===== config.mk =====
export PLATFORM = asap7
export DESIGN_NAME = bus_dma_arbiter_flat
export DESIGN_NICKNAME = d
export VERILOG_FILES = /design/src/rtl/bus_dma_arbiter_if.sv /design/src/rtl/bus_dma_arbiter.sv /design/src/flat_wrapper.sv
export SDC_FILE = /design/constraint.sdc
export NUM_CORES = 1
export LEC_CHECK = 0
export BUFFER_PORTS_ARGS = -buffer_cell BUFx2_ASAP7_75t_R
export CORE_MARGIN = 1
export CORE_UTILIZATION = 37
export CORNER = TC
export CTS_CLUSTER_SIZE = 28
export DETAILED_ROUTE_END_ITERATION = 8
export PLACE_DENSITY = 0.77
export SYNTH_ARGS = -nofsm -noshare
export SYNTH_HDL_FRONTEND = slang
export SYNTH_SLANG_ARGS = --single-unit

===== constraint.sdc =====
# times in ps, capacitances in fF
create_clock -name clk -period 210 [get_ports clk]
set_input_delay 0 -clock clk [delete_from_list [all_inputs] [get_ports clk]]
set_output_delay 0 -clock clk [all_outputs]
set_load 2 [all_outputs]

===== src/rtl/bus_dma_arbiter_if.sv =====
// CPU/DMA/memory bus bundle for bus_dma_arbiter; the arbiter takes the slave view.
// Pure wiring, no latency of its own.
// Backpressure is carried by cpu_rdy (core stall) and dma_gnt (DMA ownership).
interface bus_dma_arbiter_if;
   logic [15:0] cpu_ad;
   logic [7:0]  cpu_do;
   logic        cpu_we;
   logic        cpu_sync;
   logic        cpu_rdy;
   logic        dma_req;
   logic [15:0] dma_ad;
   logic [7:0]  dma_do;
   logic        dma_we;
   logic        dma_gnt;
   logic [15:0] mem_ad;
   logic [7:0]  mem_do;
   logic        mem_we;

   // Environment side: core, DMA master and memory decode.
   modport master (
      output cpu_ad, cpu_do, cpu_we, cpu_sync, dma_req, dma_ad, dma_do, dma_we,
      input  cpu_rdy, dma_gnt, mem_ad, mem_do, mem_we
   );

   // Arbiter side.
   modport slave (
      input  cpu_ad, cpu_do, cpu_we, cpu_sync, dma_req, dma_ad, dma_do, dma_we,
      output cpu_rdy, dma_gnt, mem_ad, mem_do, mem_we
   );
endinterface


===== src/rtl/bus_dma_arbiter.sv =====
// Shares the 65C02 memory bus with one DMA master, stalling the core only on read cycles.
// Grant one cycle after a stealable read with dma_req; bus mux is combinational.
// Core held via cpu_rdy while DMA owns the bus; bursts bounded by MAX_BURST, then CPU_MIN cooldown.
// Optional: define SYNC_ALIGN_EN to steal only on opcode-fetch (cpu_sync) cycles.
module bus_dma_arbiter #(
   parameter int MAX_BURST = 16,
   parameter int CPU_MIN   = 4
) (
   input  logic clk,
   input  logic RST_N,
   bus_dma_arbiter_if.slave bus
);

   localparam int BW = $clog2(MAX_BURST + 1);
   localparam int CW = (CPU_MIN > 0) ? $clog2(CPU_MIN + 1) : 1;

   typedef enum logic {ST_CPU = 1'b0, ST_DMA = 1'b1} state_t;

   state_t        r_state;
   state_t        w_next;
   logic [BW-1:0] r_beats;
   logic [CW-1:0] r_cool;
   logic          w_sync_ok;
   logic          w_take;
   logic          w_release;
   logic          w_last_beat;

`ifdef SYNC_ALIGN_EN
   // Only instruction boundaries may be stolen; an opcode fetch is always a read.
   assign w_sync_ok = bus.cpu_sync;
`else
   assign w_sync_ok = 1'b1;
`endif

   assign w_last_beat = (r_beats == BW'(MAX_BURST - 1));

   // The core's read in the take cycle still reaches memory; it is repeated once RDY returns.
   assign w_take = (r_state == ST_CPU) & bus.dma_req & ~bus.cpu_we & (r_cool == '0)
                   & RST_N & w_sync_ok;

   // Release on an idle DMA cycle, or after performing the last permitted beat.
   assign w_release = (r_state == ST_DMA) & (~bus.dma_req | w_last_beat);

   // State register; reset returns the bus to the core immediately.
   always_ff @(posedge clk or negedge RST_N) begin
      if (!RST_N) r_state <= ST_CPU;
      else        r_state <= w_next;
   end

   // Next state and bus mux; grant is a decode of the registered state.
   always_comb begin
      w_next       = r_state;
      bus.cpu_rdy  = 1'b0;
      bus.dma_gnt  = 1'b0;
      bus.mem_ad   = bus.cpu_ad;
      bus.mem_do   = bus.cpu_do;
      bus.mem_we   = bus.cpu_we;
      case (r_state)
         ST_CPU: begin
            bus.cpu_rdy = ~w_take;
            if (w_take) w_next = ST_DMA;
         end
         ST_DMA: begin
            bus.dma_gnt = 1'b1;
            bus.mem_ad  = bus.dma_ad;
            bus.mem_do  = bus.dma_do;
            // No write on the cycle the DMA master lets go of the bus.
            bus.mem_we  = bus.dma_we & bus.dma_req;
            if (w_release) w_next = ST_CPU;
         end
         default: w_next = ST_CPU;
      endcase
   end

   // Beat counter: cleared on grant, advanced on each DMA beat.
   always_ff @(posedge clk or negedge RST_N) begin
      if (!RST_N)                                            r_beats <= '0;
      else if (w_take)                                       r_beats <= '0;
      else if ((r_state == ST_DMA) && bus.dma_req && !w_last_beat) r_beats <= r_beats + 1'b1;
   end

   // Cooldown: guaranteed CPU window after each release before the next grant.
   always_ff @(posedge clk or negedge RST_N) begin
      if (!RST_N)                                      r_cool <= '0;
      else if (w_release)                              r_cool <= CW'(CPU_MIN);
      else if ((r_state == ST_CPU) && (r_cool != '0))  r_cool <= r_cool - 1'b1;
   end

endmodule


===== src/flat_wrapper.sv =====
// flat-port wrapper written by rule: the top's interface ports become plain ports
module bus_dma_arbiter_flat 
#(
   parameter int MAX_BURST = 16,
   parameter int CPU_MIN   = 4
)
  (clk, RST_N, bus_cpu_ad, bus_cpu_do, bus_cpu_we, bus_cpu_sync, bus_dma_req, bus_dma_ad, bus_dma_do, bus_dma_we, bus_cpu_rdy, bus_dma_gnt, bus_mem_ad, bus_mem_do, bus_mem_we);
  bus_dma_arbiter_if bus_i ();
  input  logic clk;
  input  logic RST_N;
  input wire logic [$bits(bus_i.cpu_ad)-1:0] bus_cpu_ad;
  input wire logic [$bits(bus_i.cpu_do)-1:0] bus_cpu_do;
  input wire logic [$bits(bus_i.cpu_we)-1:0] bus_cpu_we;
  input wire logic [$bits(bus_i.cpu_sync)-1:0] bus_cpu_sync;
  input wire logic [$bits(bus_i.dma_req)-1:0] bus_dma_req;
  input wire logic [$bits(bus_i.dma_ad)-1:0] bus_dma_ad;
  input wire logic [$bits(bus_i.dma_do)-1:0] bus_dma_do;
  input wire logic [$bits(bus_i.dma_we)-1:0] bus_dma_we;
  output wire logic [$bits(bus_i.cpu_rdy)-1:0] bus_cpu_rdy;
  output wire logic [$bits(bus_i.dma_gnt)-1:0] bus_dma_gnt;
  output wire logic [$bits(bus_i.mem_ad)-1:0] bus_mem_ad;
  output wire logic [$bits(bus_i.mem_do)-1:0] bus_mem_do;
  output wire logic [$bits(bus_i.mem_we)-1:0] bus_mem_we;
  assign bus_i.cpu_ad = bus_cpu_ad;
  assign bus_i.cpu_do = bus_cpu_do;
  assign bus_i.cpu_we = bus_cpu_we;
  assign bus_i.cpu_sync = bus_cpu_sync;
  assign bus_i.dma_req = bus_dma_req;
  assign bus_i.dma_ad = bus_dma_ad;
  assign bus_i.dma_do = bus_dma_do;
  assign bus_i.dma_we = bus_dma_we;
  assign bus_cpu_rdy = bus_i.cpu_rdy;
  assign bus_dma_gnt = bus_i.dma_gnt;
  assign bus_mem_ad = bus_i.mem_ad;
  assign bus_mem_do = bus_i.mem_do;
  assign bus_mem_we = bus_i.mem_we;
  bus_dma_arbiter #(.MAX_BURST(MAX_BURST), .CPU_MIN(CPU_MIN)) u_core (.clk(clk), .RST_N(RST_N), .bus(bus_i));
endmodule

==> impl_results.md, run 1 <==
- Pre-antenna DRT Iters: 3
- Fin crit share: 112%
- Clock Latency Late Sink: 40 ps
- Number of cell rows: 21
- Reg clk slew, reported paths: 18 ps
- Netlist cell types: 27
- PortBufs: between 70 and 80
- Area of the die: 63.9 um2
- Asr flop ratio synth: 100%
- Net Sw Frac: 38.5%
- Minimum clock period: roughly 230 ps
- Sink Count: 9
- Tightest Pin Transition: just over 40 ps
- CTS tree: done
- Max VDD drop: 4.11 mV
- Post-Place Worst Slack: -1.59 ps
- # IOs: 81
- Routed Antenna Nets: 0
- Gate power share: 72.6%
- Sequential power share: 17.4%
- Vias in the first global route: 1490
- Finished Layout Cells: 266
- Hold Vio Cnt, Final: 0
- Synth Flop Type: DFFASRHQNx1
- Initial Utilization: 39.5%
- Clock Path Buffers: 2
- Diodes inserted: 0
- Synth top area share: between 20% and 30%
- Die W: between 7 and 8 um
- # setup viols final: 32
- Critical Path Fanout Max: 3
- Sw Pwr: 145 uW
- Core Box Area: 33.7 um2
- Most numerous cell in the Yosys netlist: AO21x1
- Failing checks: setup timing
- RSZ-0062 raised after global routing: yes
- Critical path type: reg2out
- R2r setup slk: -19 ps
- Critical path arrival: 234 ps
- Slew HR: between 80% and 90%
- Synth Instances: 114
- Internal cell power: approximately 230 uW
- Status: finished, violations left
- Detailed Route WL: 441 um
- Clock Skew: 2.11 ps
- Layout cell share with drive strength beyond 1: between 60% and 70%
- Drt drc: 0
- Final TNS setup: -438 ps
- HP Class: in2async
- Fmax: about 4.3 GHz
- Placer Congestion: 0.566
- Dpl cells: approximately 250
- Hpwl dp: roughly 340 um
- Leak: 21.6 nW
- Pins Over Slew Limit: 0
- Drt via density: 5.58
- Synth area leaders: DFFASRHQNx1 (26%), AO21x1 (20%), AND2x2 (16%)
- Die H: around 8 um
- Clock power share: approximately a tenth
- Syn. warnings: 1
- Netlist Area Pre-Place: 13.3 um2
- Setup crit start kind: register
- Largest net degree at the start of global routing: 38
- Post-synth top area cell: DFFASRHQNx1
- Wire per inst: 1.66 um
- Final Total Pwr: 378 uW
- Slack of the critical path: -24.3 ps
- Cts bufs inserted: 3
- Drt initial violations: 29
- Final design utilization: 68.4%
- Clk root buf: BUFx2
- Total of max-cap violations: 0
- Avg Inst Size Synth: ~0.12 um2
- CP required: ~210 ps
- Global route overflow: 0
- Synthesis-to-finish area growth: 73.4%
- Top post-synthesis cells by count: AO21x1 (30), AND2x2 (25), DFFASRHQNx1 (9), INVx1 (7)
- GRT Util Overall: 8.32%
- H-tree levels: 1
- First-pass GRT wire length: 686 um
- Nets: 279
- Seq/Total Area, Yosys: 25.7%
- Via count: roughly 1500
- Register bit count reported by yosys: 9
- Crit end category: primary output
- Power Dens Cells: 16400 nW/um2
## cell type report
type / instances / area, um2
Timing Repair Buffer: 106 / 9.04
Inverter: 10 / 0.525
Fill cell: 189 / 10.6
Sequential cell: 9 / 3.41
Multi-Input combinational cell: 86 / 8.16
Clock buffer: 4 / 0.292
Tap cell: 42 / 1.22
Tie cell: 9 / 0.394
## critical path, cell delays in order (launching register included)
cell         delay, ps
DFFASRHQNx1         61
BUFx3               26
INVx4               10
OR5x2               54
AND2x4              25
BUFx6f              17
## metrics by stage
stage               area [um2]  hold slack (ps)
detailed placement        20.6             18.2
CTS                       22.0             3.46
floorplan                 13.6            -21.2
finish                    23.1             2.91
global route              23.1             2.19
global placement          20.6             17.9
## power by group through the flow
stage          combinational, mW  clock, mW  sequential, mW
3_5_place_dp               0.231          0          0.0679
2_1_floorplan              0.149          0          0.0791
6_report                   0.274     0.0378          0.0658
4_1_cts                    0.254     0.0377          0.0668
5_1_grt                    0.285     0.0398          0.0666
3_3_place_gp               0.227          0          0.0676
## path summary, 6_finish.rpt
kind / cells past startpoint / end / startpoint
max: 5 / bus_cpu_rdy / u_core.r_state$_DFF_PN0_
min: 4 / u_core.r_state$_DFF_PN0_ / RST_N
max reg2reg: 6 / u_core.r_beats[3]$_DFFE_PN0P_ / u_core.r_state$_DFF_PN0_
min reg2reg: 2 / u_core.r_beats[4]$_DFFE_PN0P_ / u_core.r_beats[4]$_DFFE_PN0P_
max in group asynchronous: 4 / u_core.r_beats[3]$_DFFE_PN0P_ / RST_N
min in group clk: 3 / u_core.r_beats[4]$_DFFE_PN0P_ / bus_dma_req
## cell usage in the layout, fill, tap and decap left out, types with 2 or more instances in the layout
cell,instances
BUFx2,82
AO21x1,30
AND2x2,25
BUFx3,17
DFFASRHQNx1,9
TIEHIx1,9
INVx1,7
BUFx6f,7
OAI21x1,5
OA21x2,4
NOR2x1,4
AND3x1,2
OR2x2,2
OR3x1,2
AND4x1,2
BUFx12f,2
## logic make-up after synthesis
| kind of cell | synth area share (%) |
|---|---|
| AO/OA/AOI/OAI | 30.9 |
| buffers and inverters | 12.6 |
| flip-flops | 25.7 |
| other | 0.329 |
| AND/OR/NAND/NOR | 30.5 |
## state kept, by name (all words and copies together), names as in the netlist
name	count
u_core.r_cool	3
u_core.r_state	1
u_core.r_beats	5
## metal layers
layer	wire length, um	global-route usage [%]	vias to the layer above
M1	-	-	596
M2	147	16.5	718
M3	195	16.0	126
M4	55	3.58	44
M5	42	5.07	0
M6	0	0	0
M7	0	0	-
## what timing repair did
action                                 CTS  global route
hold buffers                             2             0
gates cloned                             1             1
setup endpoints to repair               29            32
resized for setup                        9             6
pin swaps                                2             6
setup buffers                            4             7
endpoints found under the hold margin    9             0
No activity file was read; power rests on OpenSTA's default activity.
==> run 2, diff against run 1 <==
- CORE_MARGIN: 1 -> 1.5
- SETUP_SLACK_MARGIN: not set -> 15.0
==> impl_results.md, run 2 (synthesis gave the netlist of run 1 again) <==
- Sequential cell area: 3.41 um2 (unchanged)
- Failing checks: setup timing
- Max FFs per register: 5 (unchanged)
- Wire per inst: 1.70 um (+2.6%)
- Clock Skew: 2.48 ps (+0.368 ps)
- RSZ-0062 raised after global routing: yes
- Initial Utilization: 39.5% (unchanged)
- Footprint of the multi-input gates: 8.46 um2 (+3.6%)
- # setup viols final: 27 (-16%)
- Hpwl dp: 360 um (+6.1%)
- Drt via density: 5.60 (+0.39%)
- Commonest cells after routing, fill and taps aside: BUFx2 (78), AO21x1 (30), BUFx3 (26)
- Placer Congestion: 0.553 (-2.4%)
- # IOs: 81 (unchanged)
- CTS tree: done
- Final design utilization: 69.4% (+0.95 points)
- Crit end category: primary output
- Count of buffer and inverter cells on the critical path: 3 (unchanged)
- Layout cell share with drive strength beyond 1: 66.8% (+0.30 points)
- Area of the die: 80.9 um2 (+27%)
- Critical path arrival: 235 ps (about the same)
- Status: finished, violations left
- Total of max-cap violations: 0 (unchanged)
- Routed Antenna Nets: 0 (unchanged)
- Worst setup path start: u_core.r_state$_DFF_PN0_
- Hold Vio Cnt, Final: 0 (unchanged)
- Final Total Pwr: 385 uW (+1.8%)
- Post-Place Worst Slack: -4.41 ps (-2.83 ps)
- Dpl cells: 247 (unchanged)
- Power Dens Cells: 16500 nW/um2 (+0.36%)
- Clock Path Buffers: 2 (unchanged)
- Pre-antenna DRT Iters: 4 (+1)
- Leading cell type in the layout, fill and taps excluded: BUFx2
- Fmax: 4.25 GHz (-0.51%)
- Slack of the critical path: -25.5 ps (-1.19 ps)
- Leak: 21.7 nW (+0.54%)
- R2R cell count: 5 (-1)
- Detailed Route WL: 456 um (+3.4%)
- Slew HR: 86.8% (-0.29 points)
- Core Box Area: 33.7 um2 (unchanged)
- Tightest Pin Transition: 42.4 ps (+0.942 ps)
- Critical path type: reg2out
- Fin crit share: 112% (+0.57 points)
- Diodes inserted: 0 (unchanged)
- CP Depth: 5 (unchanged)
- Cells along the critical path: BUFx3 > INVx4 > OR5x2 > AND2x4 > BUFx6f
- CP required: 210 ps (about the same)
- Setup crit start kind: register
- Max VDD drop: 4.55 mV (+11%)
- Finished Layout Cells: 268 (+0.75%)
- PortBufs: 79 (unchanged)
- Drt drc: 0 (unchanged)
- HP Class: in2async
- Top flop regs: u_core.r_beats (5), u_core.r_cool (3), u_core.r_state (1)
- R2r startpoint: u_core.r_state$_DFF_PN0_
- Reg clk slew, reported paths: 19 ps (about the same)
- Pins Over Slew Limit: 0 (unchanged)
- Largest net degree at the start of global routing: 38 (unchanged)
- Clock Latency Late Sink: 39 ps (about the same)
- Die W: 8.99 um (+13%)
- Synthesis-to-finish area growth: 75.8%
- Nets: 281 (+0.72%)
- Fill count: 162 (-14%)
- Sink Count: 9 (unchanged)
- Drt initial violations: 23 (-21%)
- First-pass GRT wire length: 643 um (-6.3%)
- Die H: 8.99 um (+13%)
- Number of cell rows: 21 (unchanged)
- Top reg by flops: u_core.r_beats
- CP top delay family: simple AND/OR/NAND/NOR gates
- H-tree levels: 1 (unchanged)
- Minimum clock period: 235 ps (+1.19 ps)
- Cts bufs inserted: 3 (unchanged)
- Via count: 1501 (+1.1%)
- Crit path largest cell delay: 62 ps (about the same)
- Global route overflow: 0 (unchanged)
- Vias in the first global route: 1448 (-2.8%)
- CP max stage cell: DFFASRHQNx1
- Final TNS setup: -406 ps (+32.1 ps)
- Critical Path Fanout Max: 5 (+2)
- GRT Util Overall: 6.33% (-2.0 points)
- Clk root buf: BUFx2
run 2: cell types whose count changed in the layout (fill, tap and decap cells not counted), sizes merged:
cell / change
BUF: +2
run 2: power by group:
part	total (mW)	switching [mW]	internal [mW]	leakage, nW
Combinational	0.281	0.118	0.162	20.0
Clock	0.0372	0.0180	0.0192	0.273
Sequential	0.0668	0.00940	0.0574	1.35
Total	0.385	0.146	0.239	21.7
run 2: worst min-delay path: cells and delay by family:
| family | cells | cell delay, ps |
|---|---|---|
| buf+inv | 4 | 73 |
run 2: path summary, 6_finish.rpt:
kind / endpoint / slack [ps]
max in group asynchronous: u_core.r_beats[1]$_DFFE_PN0P_ / 189
hold / removal: u_core.r_state$_DFF_PN0_ / 3
setup reg to reg: u_core.r_beats[1]$_DFFE_PN0P_ / -18
min in group clk: u_core.r_beats[4]$_DFFE_PN0P_ / 5
setup / recovery: bus_cpu_rdy / -25
hold reg to reg: u_core.r_beats[4]$_DFFE_PN0P_ / 69
run 2: metal layers:
layer  global-route usage, %  wire length, um  vias up
M1                         -                -      600
M2                      12.7              162      736
M3                      12.0              194      123
M4                      2.29               50       42
M5                      4.32               49        0
M6                         0                0        0
M7                         0                0        -
run 2: area by class of cell:
cell class | count | share of cell area, %
inverter | 10 | 2.25
sequential | 9 | 14.6
timing repair buffer | 108 | 38.8
multi-input combinational | 86 | 36.2
tap | 42 | 5.24
tie | 9 | 1.68
clock buffer | 4 | 1.25
run 2: repair_timing:
action,in CTS,in global routing
pin swaps,9,10
gates cloned,0,2
resized for setup,10,17
setup buffers,4,9
setup endpoints to repair,35,35
endpoints found under the hold margin,9,0
hold buffers,2,0
run 2: per-stage QoR:
stage          instance area, um2  hold WS, ps
6_report                     23.4         3.21
5_1_grt                      23.4         1.24
4_1_cts                      21.8         2.90
3_5_place_dp                 20.6         17.6
3_3_place_gp                 20.6         17.6
2_1_floorplan                13.7        -21.2
==> run 3, diff against run 2 <==
- ABC_AREA: not set -> 1
- PLACE_DENSITY: 0.77 -> 0.75
==> impl_results.md, run 3 <==
- Uppermost routed layer: M5
- Nets: 297 (+5.7%)
- Clock Latency Late Sink: 39 ps (about the same)
- Asr flop ratio synth: 100% (unchanged)
- Hold Vio Cnt, Final: 0 (unchanged)
- Avg Inst Size Synth: 0.117 um2 (+0.59%)
- Critical path type: reg2reg
- Pre-antenna DRT Iters: 2 (-2)
- Clk root buf: BUFx2
- Fmax: 4.44 GHz (+4.6%)
- Critical Path Fanout Max: 3 (-2)
- Synthesis-to-finish area growth: 78.8%
- Netlist Area Pre-Place: 14.8 um2 (+11%)
- CP required: 230 ps (+20 ps)
- Minimum clock period: 225 ps (-10.4 ps)
- Detailed Route WL: 524 um (+15%)
- # IOs: 81 (unchanged)
- RSZ-0062 raised after global routing: yes
- Max FFs per register: 5 (unchanged)
- Clock Skew: 3.49 ps (+1.01 ps)
- Setup crit start kind: register
- Power Dens Cells: 28500 nW/um2 (+73%)
- First-pass GRT wire length: 775 um (+21%)
- Finished Cell Area: 26.4 um2 (+13%)
- Leading cell type in the layout, fill and taps excluded: BUFx2
- Routed length on M3: 243 um (+25%)
- Number of cell rows: 22 (+4.8%)
- Seq/Total Area, Yosys: 23.1% (-2.6 points)
- Leak: 24.5 nW (+13%)
- Synth top area share: 23.1% (-2.6 points)
- Top reg by flops: u_core.r_beats
- Wl on M2: 199 um (+23%)
- HP Class: in2async
- Fin crit share: 107% (-4.9 points)
- Area of the die: 86.9 um2 (+7.4%)
- Tightest Pin Transition: 61.5 ps (+19.1 ps)
- Initial Utilization: 39.7% (+0.25 points)
- Top flop regs: u_core.r_beats (5), u_core.r_cool (3), u_core.r_state (1)
- Die H: 9.32 um (+3.6%)
- Drt via density: 5.60 (about the same)
- CTS tree: done
- Synth Instances: 126 (+11%)
- M4 WL post-DR: 46 um (-8.0%)
- Drt drc: 0 (unchanged)
- Synth Flop Type: DFFASRHQNx1
- Hpwl dp: 400 um (+11%)
- Core Box Area: 37.2 um2 (+10%)
- Placer Congestion: 0.524 (-5.2%)
- Slew HR: 80.8% (-6.0 points)
- Global route overflow: 0 (unchanged)
- Cts bufs inserted: 3 (unchanged)
- Status: finished, violations left
- Via count: 1601 (+6.7%)
- Vias in the first global route: 1523 (+5.2%)
- PortBufs: 79 (unchanged)
- Routed Antenna Nets: 0 (unchanged)
- Dpl cells: 269 (+8.9%)
- Post-synth top area cell: DFFASRHQNx1
- Reg clk slew, reported paths: 20 ps (+2 ps)
- Slack of the critical path: -15.1 ps (+10.4 ps)
- Failing checks: setup timing
- Drt initial violations: 19 (-17%)
- Total of max-cap violations: 0 (unchanged)
- # setup viols final: 33 (+22%)
- Diodes inserted: 0 (unchanged)
- Layout cell share with drive strength beyond 1: 63.2% (-3.6 points)
- Die W: 9.32 um (+3.6%)
- Critical path arrival: 245 ps (+9 ps)
- Crit end category: register
- GRT Util Overall: 6.87% (+0.54 points)
- Largest net degree at the start of global routing: 14 (-63%)
- Wire per inst: 1.83 um (+7.7%)
- Finished Layout Cells: 286 (+6.7%)
- Synth area leaders: DFFASRHQNx1 (23%), AND2x2 (15%), AO21x1 (15%)
- Top post-synthesis cells by count: AND2x2 (25), AO21x1 (25), INVx1 (10), OAI21x1 (10), DFFASRHQNx1 (9)
- Commonest cells after routing, fill and taps aside: BUFx2 (63), BUFx3 (38), AO21x1 (25)
- Max VDD drop: 8.99 mV (+97%)
- Syn. warnings: 1 (unchanged)
- Register bit count reported by yosys: 9 (unchanged)
- Clock Path Buffers: 2 (unchanged)
- H-tree levels: 1 (unchanged)
- Pins Over Slew Limit: 0 (unchanged)
- Netlist cell types: 23 (-15%)
- Sink Count: 9 (unchanged)
- Placed cell area: 23.2 um2 (+13%)
-- run 3: stage by stage --
stage / total power [mW] / worst slack (ps) / hold slack [ps] / util [%] / TNS (ps)
2_1_floorplan: 0.458 / -14.0 / -21.2 / - / -67.8
3_3_place_gp: 0.591 / -1.00 / 14.9 / 62.3 / -1.24
3_5_place_dp: 0.594 / -9.60 / 15.5 / 62.3 / -30.4
4_1_cts: 0.724 / -13.6 / 0.230 / 68.8 / -306
5_1_grt: 0.779 / -24.5 / 1.88 / 71.0 / -613
6_report: 0.753 / -15.1 / 0.283 / 71.0 / -351
-- run 3: cell families (layout without fill, tap and decap cells) --
| logic type | count (synthesis) | in the layout | share of synthesized area (%) |
|---|---|---|---|
| AND/OR/NAND/NOR | 49 | 49 | 32.4 |
| AO/OA/AOI/OAI | 43 | 43 | 29.2 |
| buffers and inverters | 21 | 129 | 11.7 |
| flip-flops | 9 | 9 | 23.1 |
| XOR/XNOR | 3 | 3 | 3.25 |
| other | 1 | 9 | 0.296 |
-- run 3: metal layers --
layer | GRT usage [%] | vias to the layer above
M1 | - | 627
M2 | 14.8 | 809
M3 | 13.5 | 128
M4 | 2.10 | 37
M5 | 3.18 | 0
M6 | 0 | 0
M7 | 0 | -
-- run 3: report_power, final --
group	switching, mW	internal (mW)
logic	0.274	0.327
registers	0.0176	0.0818
clock network	0.0185	0.0345
-- run 3: worst max-delay path, stage by stage (launching register included) --
cell and delay, ps:
DFFASRHQNx1 67, BUFx3 27, NAND2x2 12, NOR2x2 13
AOI21x1 22, BUFx3 26, BUFx6f 18, OAI21x1 11
OAI21x1 10
-- run 3: area by class of cell --
class / instances / area, um2
multi-input cells: 95 / 10.0
fillers: 199 / 10.8
repair buffers: 112 / 10.2
tie cells: 9 / 0.394
inverters: 13 / 0.758
well taps: 44 / 1.28
flip-flops and latches: 9 / 3.41
clock buffers: 4 / 0.423
-- run 3: worst paths after layout --
kind,startpoint,to,slack [ps],cells after the start
worst max-delay path,u_core.r_state$_DFF_PN0_,u_core.r_beats[3]$_DFFE_PN0P_,-15,8
worst min-delay path,RST_N,u_core.r_cool[1]$_DFFE_PN0P_,0.3,4
worst max register to register,u_core.r_state$_DFF_PN0_,u_core.r_beats[3]$_DFFE_PN0P_,-15,8
worst min register to register,u_core.r_cool[2]$_DFFE_PN0P_,u_core.r_cool[2]$_DFFE_PN0P_,72,2
max in group asynchronous,RST_N,u_core.r_beats[0]$_DFFE_PN0P_,191,4
min in group clk,bus_dma_req,u_core.r_beats[4]$_DFFE_PN0P_,10,4
-- run 3: timing repair --
action / CTS / global route
gates cloned: 4 / 0
hold buffers: 2 / 0
endpoints found under the hold margin: 9 / 0
setup buffers: 5 / 2
pin swaps: 12 / 15
gates resized for setup: 28 / 16
endpoints found under the setup margin: 36 / 36
